## config.mk

```make
export PLATFORM = ihp-sg13g2
export DESIGN_NAME = spike_rate_decoder
export DESIGN_NICKNAME = d
export VERILOG_FILES = /design/src/rtl/snn_pkg.sv /design/src/rtl/spike_isi_meter.sv /design/src/rtl/spike_rate_decoder.sv
export SDC_FILE = /design/constraint.sdc
export NUM_CORES = 1
export LEC_CHECK = 0
export ABC_CLOCK_PERIOD_IN_PS = 2400
export BUFFER_PORTS_ARGS = -buffer_cell sg13g2_buf_2
export CAP_MARGIN = 0
export CORE_MARGIN = 25
export CORE_UTILIZATION = 39
export CTS_BUF_LIST = sg13g2_buf_2 sg13g2_buf_4 sg13g2_buf_8
export DETAILED_ROUTE_END_ITERATION = 16
export SKIP_CTS_REPAIR_TIMING = 1
export SKIP_LAST_GASP = 1
export SLEW_MARGIN = 20
export SYNTH_ARGS = -nofsm -noshare
export SYNTH_HDL_FRONTEND = slang
export SYNTH_HIERARCHICAL = 1
export SYNTH_SLANG_ARGS = --single-unit
```

## constraint.sdc

```tcl
create_clock -name clk -period 2.4 [get_ports clk]
set_input_delay 0.24 -clock clk [delete_from_list [all_inputs] [get_ports clk]]
set_output_delay 0.24 -clock clk [all_outputs]
set_load 0.01 [all_outputs]
```

## src/rtl/snn_pkg.sv

```systemverilog
// snn_pkg -- shared definitions for the spiking-neural-network blocks.
//   state_e  : decoder FSM states (IDLE, COUNT)
//   DEF_*    : default window length / count width / window counter width
//   sat_inc  : saturating increment on a 32-bit carrier. Callers cast to their
//              own width, so widths up to 32 bits are supported.
package snn_pkg;

    typedef enum logic {
        IDLE  = 1'b0,
        COUNT = 1'b1
    } state_e;

    localparam int DEF_WINDOW = 100;
    localparam int DEF_CNT_W  = 8;
    localparam int DEF_WIN_W  = 16;

    function automatic logic [31:0] sat_inc(input logic [31:0] v,
                                            input logic        inc,
                                            input logic [31:0] maxv);
        if (inc && (v < maxv)) return v + 32'd1;
        return v;
    endfunction

endpackage

```

## src/rtl/spike_isi_meter.sv

```systemverilog
// spike_isi_meter -- inter-spike interval measurement.
//   clk, rst_n : clock, synchronous active-low reset
//   active     : decoder is counting this cycle; low clears the meter
//   spike_in   : spike sample
//   isi        : cycles between the last two spikes (saturating)
//   isi_valid  : one-cycle pulse when isi is updated
// The first spike after activation only arms the meter. intv_q holds the
// cycles elapsed since the previous spike minus one, so the reported interval
// is intv_q + 1 (spikes at cycles 5 and 12 report 7).
module spike_isi_meter
    import snn_pkg::*;
#(
    parameter int WIN_W = DEF_WIN_W
) (
    input  logic             clk,
    input  logic             rst_n,
    input  logic             active,
    input  logic             spike_in,
    output logic [WIN_W-1:0] isi,
    output logic             isi_valid
);

    localparam logic [31:0] INTV_MAX = 32'((64'd1 << WIN_W) - 64'd1);

    logic [WIN_W-1:0] intv_q, intv_d, intv_next;
    logic [WIN_W-1:0] isi_q, isi_d;
    logic             armed_q, armed_d;
    logic             isi_valid_q, isi_valid_d;

    always_comb begin
        intv_d      = intv_q;
        isi_d       = isi_q;
        armed_d     = armed_q;
        isi_valid_d = 1'b0;
        intv_next   = WIN_W'(sat_inc(32'(intv_q), 1'b1, INTV_MAX));
        if (!active) begin
            intv_d  = '0;
            armed_d = 1'b0;
        end else if (spike_in) begin
            if (armed_q) begin
                isi_d       = intv_next;
                isi_valid_d = 1'b1;
            end
            intv_d  = '0;
            armed_d = 1'b1;
        end else begin
            intv_d = intv_next;
        end
    end

    always_ff @(posedge clk) begin
        if (!rst_n) begin
            intv_q      <= '0;
            isi_q       <= '0;
            armed_q     <= 1'b0;
            isi_valid_q <= 1'b0;
        end else begin
            intv_q      <= intv_d;
            isi_q       <= isi_d;
            armed_q     <= armed_d;
            isi_valid_q <= isi_valid_d;
        end
    end

    assign isi       = isi_q;
    assign isi_valid = isi_valid_q;

endmodule

```

## src/rtl/spike_rate_decoder.sv

```systemverilog
// spike_rate_decoder -- counts spikes over a fixed window of WINDOW cycles and
// offers each window's count on a valid/ready handshake.
//   clk, rst_n  : clock, synchronous active-low reset
//   enable      : high decodes; low returns to IDLE, discarding partial window
//   spike_in    : spike sample, one per cycle
//   rate        : saturated spike count of the last completed window
//   rate_valid  : rate holds an unconsumed result
//   rate_ready  : downstream accept
//   overrun     : sticky, a result was replaced before being accepted
//   busy        : FSM is in COUNT
//   isi, isi_valid : inter-spike interval outputs (only with ISI_DECODE_EN)
// Optional feature macro: ISI_DECODE_EN.
// A low enable takes priority over a window close in the same cycle.
module spike_rate_decoder
    import snn_pkg::*;
#(
    parameter int WINDOW = DEF_WINDOW,
    parameter int CNT_W  = DEF_CNT_W,
    parameter int WIN_W  = DEF_WIN_W
) (
    input  logic             clk,
    input  logic             rst_n,
    input  logic             enable,
    input  logic             spike_in,
    output logic [CNT_W-1:0] rate,
    output logic             rate_valid,
    input  logic             rate_ready,
    output logic             overrun,
`ifdef ISI_DECODE_EN
    output logic [WIN_W-1:0] isi,
    output logic             isi_valid,
`endif
    output logic             busy
);

    localparam logic [31:0]      SPK_MAX  = 32'((64'd1 << CNT_W) - 64'd1);
    localparam logic [WIN_W-1:0] WIN_LAST = WIN_W'(WINDOW - 1);

    state_e           state_q, state_d;
    logic [WIN_W-1:0] win_cnt_q, win_cnt_d;
    logic [CNT_W-1:0] spk_cnt_q, spk_cnt_d, spk_next;
    logic [CNT_W-1:0] rate_q, rate_d;
    logic             rate_valid_q, rate_valid_d;
    logic             overrun_q, overrun_d;

    always_comb begin
        state_d      = state_q;
        win_cnt_d    = win_cnt_q;
        spk_cnt_d    = spk_cnt_q;
        rate_d       = rate_q;
        rate_valid_d = rate_valid_q;
        overrun_d    = overrun_q;
        spk_next     = CNT_W'(sat_inc(32'(spk_cnt_q), spike_in, SPK_MAX));

        if (rate_valid_q && rate_ready) rate_valid_d = 1'b0;

        case (state_q)
            IDLE: begin
                win_cnt_d = '0;
                spk_cnt_d = '0;
                if (enable) state_d = COUNT;
            end
            COUNT: begin
                if (!enable) begin
                    state_d   = IDLE;
                    win_cnt_d = '0;
                    spk_cnt_d = '0;
                end else if (win_cnt_q == WIN_LAST) begin
                    // Close: an unaccepted older result is replaced and flagged.
                    rate_d       = spk_next;
                    rate_valid_d = 1'b1;
                    if (rate_valid_q && !rate_ready) overrun_d = 1'b1;
                    win_cnt_d    = '0;
                    spk_cnt_d    = '0;
                end else begin
                    win_cnt_d = win_cnt_q + 1'b1;
                    spk_cnt_d = spk_next;
                end
            end
            default: state_d = IDLE;
        endcase
    end

    always_ff @(posedge clk) begin
        if (!rst_n) begin
            state_q      <= IDLE;
            win_cnt_q    <= '0;
            spk_cnt_q    <= '0;
            rate_q       <= '0;
            rate_valid_q <= 1'b0;
            overrun_q    <= 1'b0;
        end else begin
            state_q      <= state_d;
            win_cnt_q    <= win_cnt_d;
            spk_cnt_q    <= spk_cnt_d;
            rate_q       <= rate_d;
            rate_valid_q <= rate_valid_d;
            overrun_q    <= overrun_d;
        end
    end

    assign rate       = rate_q;
    assign rate_valid = rate_valid_q;
    assign overrun    = overrun_q;
    assign busy       = (state_q == COUNT);

`ifdef ISI_DECODE_EN
    spike_isi_meter #(.WIN_W(WIN_W)) u_isi (
        .clk      (clk),
        .rst_n    (rst_n),
        .active   (busy && enable),
        .spike_in (spike_in),
        .isi      (isi),
        .isi_valid(isi_valid)
    );
`endif

endmodule
```

==> flow_summary.json, run 1 <==
{
  "routed-via-count": 1357,
  "first_global_vias": 1413,
  "worst_setup_path_start_kind": "flop",
  "fin_setup_tns_ps": 0,
  "critical_path_buf_inv_count": 1,
  "fillers": 512,
  "ys_types": 28,
  "setup_ws_ps": 796,
  "yosysMostFrequentCell": "dfrbpq_1",
  "worst_pin_slew_ps": 443,
  "ys_seq_elements": 35,
  "synthSimpleGateAreaFrac": 0.287,
  "grt_overflow": 0,
  "setup_viol": 0,
  "synth.area.top_cells": "dfrbpq_1 (51%), nand4_1 (6.5%), nor2_2 (6.5%)",
  "pin_count": 16,
  "drc": 0,
  "synthCells": 186,
  "max_stage_delay_ps": 420,
  "cts_tree": "built",
  "dpl.hpwl_um": 3790,
  "dieWidth_um": 143,
  "antenna_found_initial": 0,
  "crit_required_ps": 2510,
  "drt-initial-drc-count": 48,
  "cp-end-kind": "flop",
  "clockBufferDepth": 2,
  "die_h_um": 143,
  "synth_flop_cell": "dfrbpq_1",
  "total_power_mw": 1.09,
  "drive_above_1_share": 0.191,
  "finalClockSkew_ps": 3.29,
  "synth_area_um2": 3370,
  "grt_pass1_wl_um": 8010,
  "nets": 248,
  "netlist.area_leader.share": 0.509,
  "numCtsBuffers": 9,
  "hp-class": "input port to flop",
  "crit_fanout": 8,
  "ir_drop_uv": 1720,
  "post-place-cells": 232,
  "synthToLayoutAreaGrowth_pct": 11.8,
  "slew_viol_final": 0,
  "clk_latency_ps": 230,
  "postSynthAreaPerCell_um2": 18.1,
  "yosysSeqAreaShare": 0.509,
  "port_buffers": 15,
  "cts.reportedPaths.clkPinSlew_ps": 40,
  "yosys_warnings": 3,
  "status": "complete, no violations",
  "h-tree-depth": 3,
  "synthMuxAreaShare": 0,
  "cts-root-buf": "buf_4",
  "clkSinkCount": 35,
  "yosys.area_share.xor_xnor": 0.0647,
  "synth_comb_area_leader": "simple AND/OR/NAND/NOR gates",
  "wl_um": 4840,
  "finalCriticalPeriod_ps": 1600,
  "post-place-ws_ps": 757,
  "grt_max_degree": 9,
  "worst_hold_slack_ps": 170,
  "n_antenna_cell": 0,
  "fp-row-count": 24,
  "die_area_um2": 20400,
  "yosysTopAreaCell": "dfrbpq_1",
  "p_leak_nw": 298,
  "critical_path.cell_chain": "nor4_2 > nand4_1 > nand3_1 > buf_1 > nor2_1",
  "worstSetupPathType": "flop to flop",
  "final_cells": 246,
  "final_core_util": 0.450,
  "yosys-top-cells-count": "dfrbpq_1 (35), nand4_1 (20), nor2_2 (20)",
  "fmax_ghz": 0.623,
  "place_area_um2": 3610,
  "critical-path-top-delay-family": "simple AND/OR/NAND/NOR gates",
  "crit_arrival_ps": 1710,
  "fin_crit_sh": 0.668,
  "cap_violations": 0,
  "slowest_stage": "nand4_1",
  "grt_use_total": 0.0363,
  "place_congestion": 0.527,
  "detail_route.vias_per_cell": 5.52,
  "ant_nets": 0,
  "rsz0062_at_grt": "no",
  "final_area_um2": 3760,
  "synth_compound_area_frac": 0.0674,
  "fanout_violations": 0,
  "wl_per_cell_um": 19.7,
  "nWellTaps": 0,
  "relSlewSlack": 0.823,
  "coreArea_um2": 8360,
  "first_pass_iters": 4,
  "powerDensity_nw_per_um2": 289,
  "hold_viol": 0,
  "initial_core_util": 0.403
}
## power by group
group | switching [mW] | internal [mW] | total [mW]
logic | 0.0152 | 0.00456 | 0.0198
clock network | 0.136 | 0.143 | 0.279
registers | 0.00103 | 0.789 | 0.790
## layout by cell type, fill, tap and decap left out
| cell type | n |
|---|---|
| and4_1 | 5 |
| nand4_1 | 20 |
| buf_1 | 7 |
| and3_1 | 1 |
| xnor2_1 | 10 |
| dfrbpq_1 | 35 |
| nor3_1 | 3 |
| buf_4 | 9 |
| tiehi | 35 |
| nor2_2 | 20 |
| a21o_1 | 2 |
| inv_1 | 12 |
| nor4_2 | 3 |
| nor4_1 | 5 |
| a21oi_1 | 10 |
| xor2_1 | 5 |
| and2_1 | 4 |
| buf_2 | 15 |
| nand2b_1 | 1 |
| nand2_1 | 15 |
| nor2b_1 | 1 |
| a22oi_1 | 1 |
| nand3_1 | 8 |
| o21ai_1 | 11 |
| nor2_1 | 5 |
| or2_1 | 3 |
## metal layers
layer	up-vias	wire length, um	GRT usage	share of wire
Metal1	762	-	-	-
Metal2	586	2710	0.0935	0.56
Metal3	9	2070	0.0559	0.43
Metal4	0	59	0	0.012
Metal5	-	0	0	0
## final cells by class
cell class | instances | area (um^2) | area share
Clock buffer | 9 | 131 | 0.0347
Tie cell | 35 | 254 | 0.0675
Multi-Input combinational cell | 133 | 1410 | 0.375
Clock inverter | 5 | 27.2 | 0.00723
Timing Repair Buffer | 22 | 187 | 0.0497
Sequential cell | 35 | 1710 | 0.456
Inverter | 7 | 38.1 | 0.0101
## final timing paths
| path | start | endpoint | slack (ps) | cells after the start |
|---|---|---|---|---|
| max | win_cnt_q[2] | win_cnt_q[8] | 800 | 5 |
| min | enable | busy | 170 | 2 |
| max reg2reg | win_cnt_q[2] | win_cnt_q[8] | 800 | 5 |
| min reg2reg | overrun | overrun | 290 | 2 |
## logic make-up (layout without fill, tap and decap cells)
family          after synthesis  after routing
simple gates                 94             94
flops                        35             35
compound gates               24             24
buf+inv                      17             43
xor+xnor                     15             15
other cells                   1             35
## flip-flops by register name, summed over array words and instances, names as in the netlist
name / flops
win_cnt_q: 16
spk_cnt_q: 8
rate: 8
rate_valid: 1
busy: 1
overrun: 1
Note: power is estimated with default switching activity, not from simulation.
==> run 2: changes to the inputs <==
--- a/config.mk
+++ b/config.mk
@@ -5,7 +5,7 @@
 export SDC_FILE = /design/constraint.sdc
 export NUM_CORES = 1
 export LEC_CHECK = 0
-export ABC_CLOCK_PERIOD_IN_PS = 2400
+export ABC_CLOCK_PERIOD_IN_PS = 1360
 export BUFFER_PORTS_ARGS = -buffer_cell sg13g2_buf_2
 export CAP_MARGIN = 0
 export CORE_MARGIN = 25
==> constraint.sdc (replaced) <==
create_clock -name clk -period 1.36 [get_ports clk]
set_input_delay 0.136 -clock clk [delete_from_list [all_inputs] [get_ports clk]]
set_output_delay 0.136 -clock clk [all_outputs]
set_load 0.01 [all_outputs]
==> run 2 against run 1 <==
Compared with the run above: global-route usage rose by 0.10 points; non-clock buffer count increased by 7; clock power up 80%; worst hold slack lost 110 ps; die area unchanged; combinational power is 95% higher; worst setup slack worse by 650 ps; flip-flop and latch count did not move; core utilization is 0.85 points higher; via count is 3.6% higher; highest routed layer unchanged.
==> flow_summary.json, run 2 (synthesis gave the netlist of run 1 again) <==
{
  "multiInputGateArea_um2": 1410,
  "fp-row-count": 24,
  "worstSetupPathType": "flop to flop",
  "rsz0062_at_grt": "no",
  "setup_viol": 0,
  "p_leak_nw": 294,
  "status": "complete, no violations",
  "die_area_um2": 20400,
  "cp-startpoint": "win_cnt_q[4]",
  "grt_pass1_wl_um": 8090,
  "r2r-start": "win_cnt_q[4]",
  "total_power_mw": 1.93,
  "antenna_found_initial": 0,
  "hold_viol": 0,
  "dieWidth_um": 143,
  "nets": 255,
  "powerDensity_nw_per_um2": 504,
  "final_cells": 253,
  "reg2reg_slack_ps": 150,
  "top_register": "win_cnt_q",
  "fanout_violations": 0,
  "crit_arrival_ps": 1310,
  "clockBufferDepth": 2,
  "final_cell_mix": "dfrbpq_1 (35), tiehi (35), nand4_1 (20), nor2_2 (20), buf_2 (17)",
  "place_area_um2": 3680,
  "setup_ws_ps": 148,
  "die_h_um": 143,
  "grt_max_degree": 9,
  "ff_latch_area_um2": 1710,
  "finalClockSkew_ps": 3.87,
  "drt-initial-drc-count": 105,
  "pin_count": 16,
  "largest_reg_flops": 16,
  "hold_depth": 2,
  "finalCriticalPeriod_ps": 1210,
  "numCtsBuffers": 9,
  "place_congestion": 0.523,
  "hp-class": "input port to flop",
  "clk_latency_ps": 230,
  "post-place-ws_ps": 152,
  "drive_above_1_share": 0.198,
  "coreArea_um2": 8360,
  "fin_crit_sh": 0.891,
  "worst_pin_slew_ps": 217,
  "final_area_um2": 3830,
  "worst_hold_slack_ps": 65.1,
  "wl_per_cell_um": 19.8,
  "fmax_ghz": 0.825,
  "port_buffers": 15,
  "initial_core_util": 0.403,
  "detail_route.vias_per_cell": 5.56,
  "holdCritStartpoint": "enable",
  "wl_um": 5020,
  "min_to": "busy",
  "first_global_vias": 1345,
  "ir_drop_uv": 4960,
  "drc": 0,
  "post-place-cells": 239,
  "first_pass_iters": 4,
  "reg2reg_depth": 5,
  "fillers": 512,
  "routed-via-count": 1406,
  "final_core_util": 0.459,
  "cts-root-buf": "buf_4",
  "worst_setup_path_start_kind": "flop",
  "synthToLayoutAreaGrowth_pct": 13.9,
  "cap_violations": 0,
  "n_antenna_cell": 0,
  "slew_viol_final": 0,
  "relSlewSlack": 0.913,
  "grt_overflow": 0,
  "nWellTaps": 0,
  "fin_setup_tns_ps": 0,
  "clkSinkCount": 35,
  "cp-end-kind": "flop",
  "r2r_end": "overrun",
  "cts.reportedPaths.clkPinSlew_ps": 40,
  "dpl.hpwl_um": 3870,
  "cts_tree": "built",
  "h-tree-depth": 3,
  "ant_nets": 0,
  "crit_required_ps": 1460,
  "crit_fanout": 8,
  "grt_use_total": 0.0373
}
==> run 2: final cells by class <==
class / count / area share
clock buffers: 9 / 0.0341
multi-input cells: 133 / 0.368
inverters: 7 / 0.00994
flip-flops and latches: 35 / 0.447
tie cells: 35 / 0.0663
clock inverters: 5 / 0.00710
repair buffers: 29 / 0.0672
==> run 2: how the worst max path moves through the flow <==
stage                     cells past startpoint  slack [ps]       endpoint
after detailed placement                      5         150        overrun
after floorplan                               7         390  win_cnt_q[13]
final                                         5         150        overrun
after CTS                                     5         140        overrun
after global placement                        5         180        rate[7]
after global routing                          5          20        overrun
==> run 2: where the power goes <==
group | internal (mW) | total [mW] | switching [mW]
clock | 0.253 | 0.501 | 0.247
combinational | 0.00996 | 0.0386 | 0.0286
sequential | 1.39 | 1.39 | 0.00127
total | 1.66 | 1.93 | 0.277
==> run 2: worst max-delay path: stages (launching register included) <==
cell and delay, ps:
dfrbpq_1 230, nor4_2 180, and4_1 240, buf_1 180, nand4_1 150, a21oi_1 110
==> run 2: routing by layer <==
metal / routed length, um / track usage / up-vias / share of wire
Metal2: 2780 / 0.102 / 604 / 0.55
Metal1: - / - / 778 / -
Metal5: 0 / 0 / - / 0
Metal4: 151 / 0 / 0 / 0.030
Metal3: 2090 / 0.0529 / 24 / 0.42
==> run 3: changes to the inputs <==
--- a/config.mk
+++ b/config.mk
@@ -5,13 +5,16 @@
 export SDC_FILE = /design/constraint.sdc
 export NUM_CORES = 1
 export LEC_CHECK = 0
-export ABC_CLOCK_PERIOD_IN_PS = 1360
+export ABC_CLOCK_PERIOD_IN_PS = 1400
 export BUFFER_PORTS_ARGS = -buffer_cell sg13g2_buf_2
 export CAP_MARGIN = 0
+export CELL_PAD_IN_SITES_DETAIL_PLACEMENT = 1
+export CELL_PAD_IN_SITES_GLOBAL_PLACEMENT = 1
 export CORE_MARGIN = 25
 export CORE_UTILIZATION = 39
 export CTS_BUF_LIST = sg13g2_buf_2 sg13g2_buf_4 sg13g2_buf_8
 export DETAILED_ROUTE_END_ITERATION = 16
+export PLACE_DENSITY_LB_ADDON = 0.1
 export SKIP_CTS_REPAIR_TIMING = 1
 export SKIP_LAST_GASP = 1
 export SLEW_MARGIN = 20
==> constraint.sdc (replaced) <==
create_clock -name clk -period 1.4 [get_ports clk]
set_input_delay 0.14 -clock clk [delete_from_list [all_inputs] [get_ports clk]]
set_output_delay 0.14 -clock clk [all_outputs]
set_load 0.01 [all_outputs]
==> run 3 against run 2 <==
Compared with the run above: cell count is 1.6% lower; largest power group unchanged; maximum frequency hardly changed; critical path type unchanged; clock skew up 1.4 ps; sequential share of layout area grew 0.51 points; total power shrank 3.1%; highest routed layer is now Metal5; clock power is 3% lower.
==> flow_summary.json, run 3 (synthesis gave the netlist of run 1 again) <==
{
  "dpl.hpwl_um": 4380,
  "final_core_util": 0.453,
  "drive_above_1_share": 0.201,
  "top_register": "win_cnt_q",
  "synthToLayoutAreaGrowth_pct": 12.6,
  "max_stage_delay_ps": 250,
  "cp-end-kind": "flop",
  "cts_tree": "built",
  "internal_power_mw": 1.61,
  "first_pass_iters": 4,
  "critical-path-top-delay-family": "simple AND/OR/NAND/NOR gates",
  "p_sw_mw": 0.267,
  "cp-startpoint": "win_cnt_q[1]",
  "die_area_um2": 20400,
  "relSlewSlack": 0.917,
  "critical_path_buf_inv_count": 1,
  "fin_setup_tns_ps": 0,
  "n_antenna_cell": 0,
  "fp-row-count": 24,
  "p_leak_nw": 272,
  "first_global_vias": 1528,
  "fmax_ghz": 0.825,
  "nets": 251,
  "slew_viol_final": 0,
  "setup_viol": 0,
  "clk_latency_ps": 230,
  "dieWidth_um": 143,
  "reg2reg_depth": 5,
  "worst_pin_slew_ps": 208,
  "initial_core_util": 0.403,
  "total_power_mw": 1.87,
  "wl_metal4_um": 49,
  "clockBufferDepth": 2,
  "cts-root-buf": "buf_4",
  "critPathMostFrequentCell": "and4_1",
  "detail_route.vias_per_cell": 5.70,
  "h-tree-depth": 3,
  "fin_crit_sh": 0.866,
  "ant_nets": 0,
  "wl_metal2_um": 3340,
  "ir_drop_uv": 3590,
  "die_h_um": 143,
  "coreArea_um2": 8360,
  "pin_count": 16,
  "pwr-share-comb": 0.019,
  "cap_violations": 0,
  "ff_latch_area_um2": 1710,
  "grt_overflow": 0,
  "final_cell_mix": "dfrbpq_1 (35), tiehi (35), nand4_1 (20), nor2_2 (20), buf_2 (18)",
  "hold_viol": 0,
  "powerDensity_nw_per_um2": 494,
  "crit_fanout": 6,
  "largest_reg_flops": 16,
  "drc": 0,
  "multiInputGateArea_um2": 1410,
  "cp.depth": 5,
  "cts.reportedPaths.clkPinSlew_ps": 40,
  "highest_layer": "Metal5",
  "worstSetupPathType": "flop to flop",
  "grt_use_total": 0.0417,
  "slowest_stage": "dfrbpq_1",
  "numCtsBuffers": 9,
  "reg2reg_slack_ps": 190,
  "status": "complete, no violations",
  "grt_pass1_wl_um": 9180,
  "r2r_end": "overrun",
  "nWellTaps": 0,
  "rsz0062_at_grt": "no",
  "wl_um": 5570,
  "fanout_violations": 0,
  "finalCriticalPeriod_ps": 1210,
  "fillers": 601,
  "hp-class": "input port to flop",
  "wl_per_cell_um": 22.4,
  "seq_power_share": 0.723,
  "routed-via-count": 1419,
  "grt_max_degree": 9,
  "switching_share": 0.142,
  "antenna_found_initial": 0,
  "wl_metal3_um": 2170,
  "critical_path.cell_chain": "and4_1 > and4_1 > buf_1 > nand4_1 > a21oi_1",
  "pwr-share-clk": 0.258,
  "worstSetupEndpoint": "overrun",
  "place_congestion": 0.527,
  "drt-initial-drc-count": 93,
  "crit_required_ps": 1500,
  "clkSinkCount": 35,
  "crit_arrival_ps": 1310,
  "worst_setup_path_start_kind": "flop",
  "finalClockSkew_ps": 5.30,
  "r2r-start": "win_cnt_q[1]",
  "port_buffers": 15
}
-- run 3: cell count changes in the layout (fill, tap and decap cells not counted), sizes merged --
cell  delta
buf      -4
-- run 3: per-layer routing --
layer   track usage  vias to the layer above
Metal1            -                      770
Metal2        0.117                      633
Metal3       0.0573                       14
Metal4            0                        2
Metal5            0                        -
-- run 3: area by class of cell --
cell class / count / area share
tie: 35 / 0.0670
timing repair buffer: 25 / 0.0565
clock buffer: 9 / 0.0345
sequential: 35 / 0.452
inverter: 7 / 0.0101
clock inverter: 5 / 0.00718
multi-input combinational: 133 / 0.372
-- run 3: power groups by stage --
stage / Combinational, mW / Sequential (mW) / Clock (mW)
floorplan: 0.0291 / 1.37 / 0
global placement: 0.0335 / 1.37 / 0
detailed placement: 0.0342 / 1.37 / 0
CTS: 0.0342 / 1.35 / 0.513
global route: 0.0414 / 1.35 / 0.562
finish: 0.0353 / 1.35 / 0.484
-- run 3: worst min path at each step --
stage | slack, ps | cells past startpoint | start | endpoint
detailed placement | 280 | 2 | overrun | overrun
global route | 60 | 2 | enable | busy
global placement | 280 | 2 | overrun | overrun
finish | 80 | 2 | enable | busy
floorplan | 230 | 1 | enable | busy
CTS | 70 | 2 | enable | busy
-- run 3: stage by stage --
| stage | cell area, um^2 | setup slack (ps) | std cells | hold slack, ps |
|---|---|---|---|---|
| final | 3790 | 188 | 249 | 80.9 |
| after global routing | 3790 | 65.9 | 249 | 61.7 |
| after CTS | 3790 | 182 | 249 | 70.0 |
| after detailed placement | 3630 | 196 | 235 | 284 |
| after global placement | 3630 | 240 | 235 | 283 |
| after floorplan | 3610 | 430 | 220 | 227 |
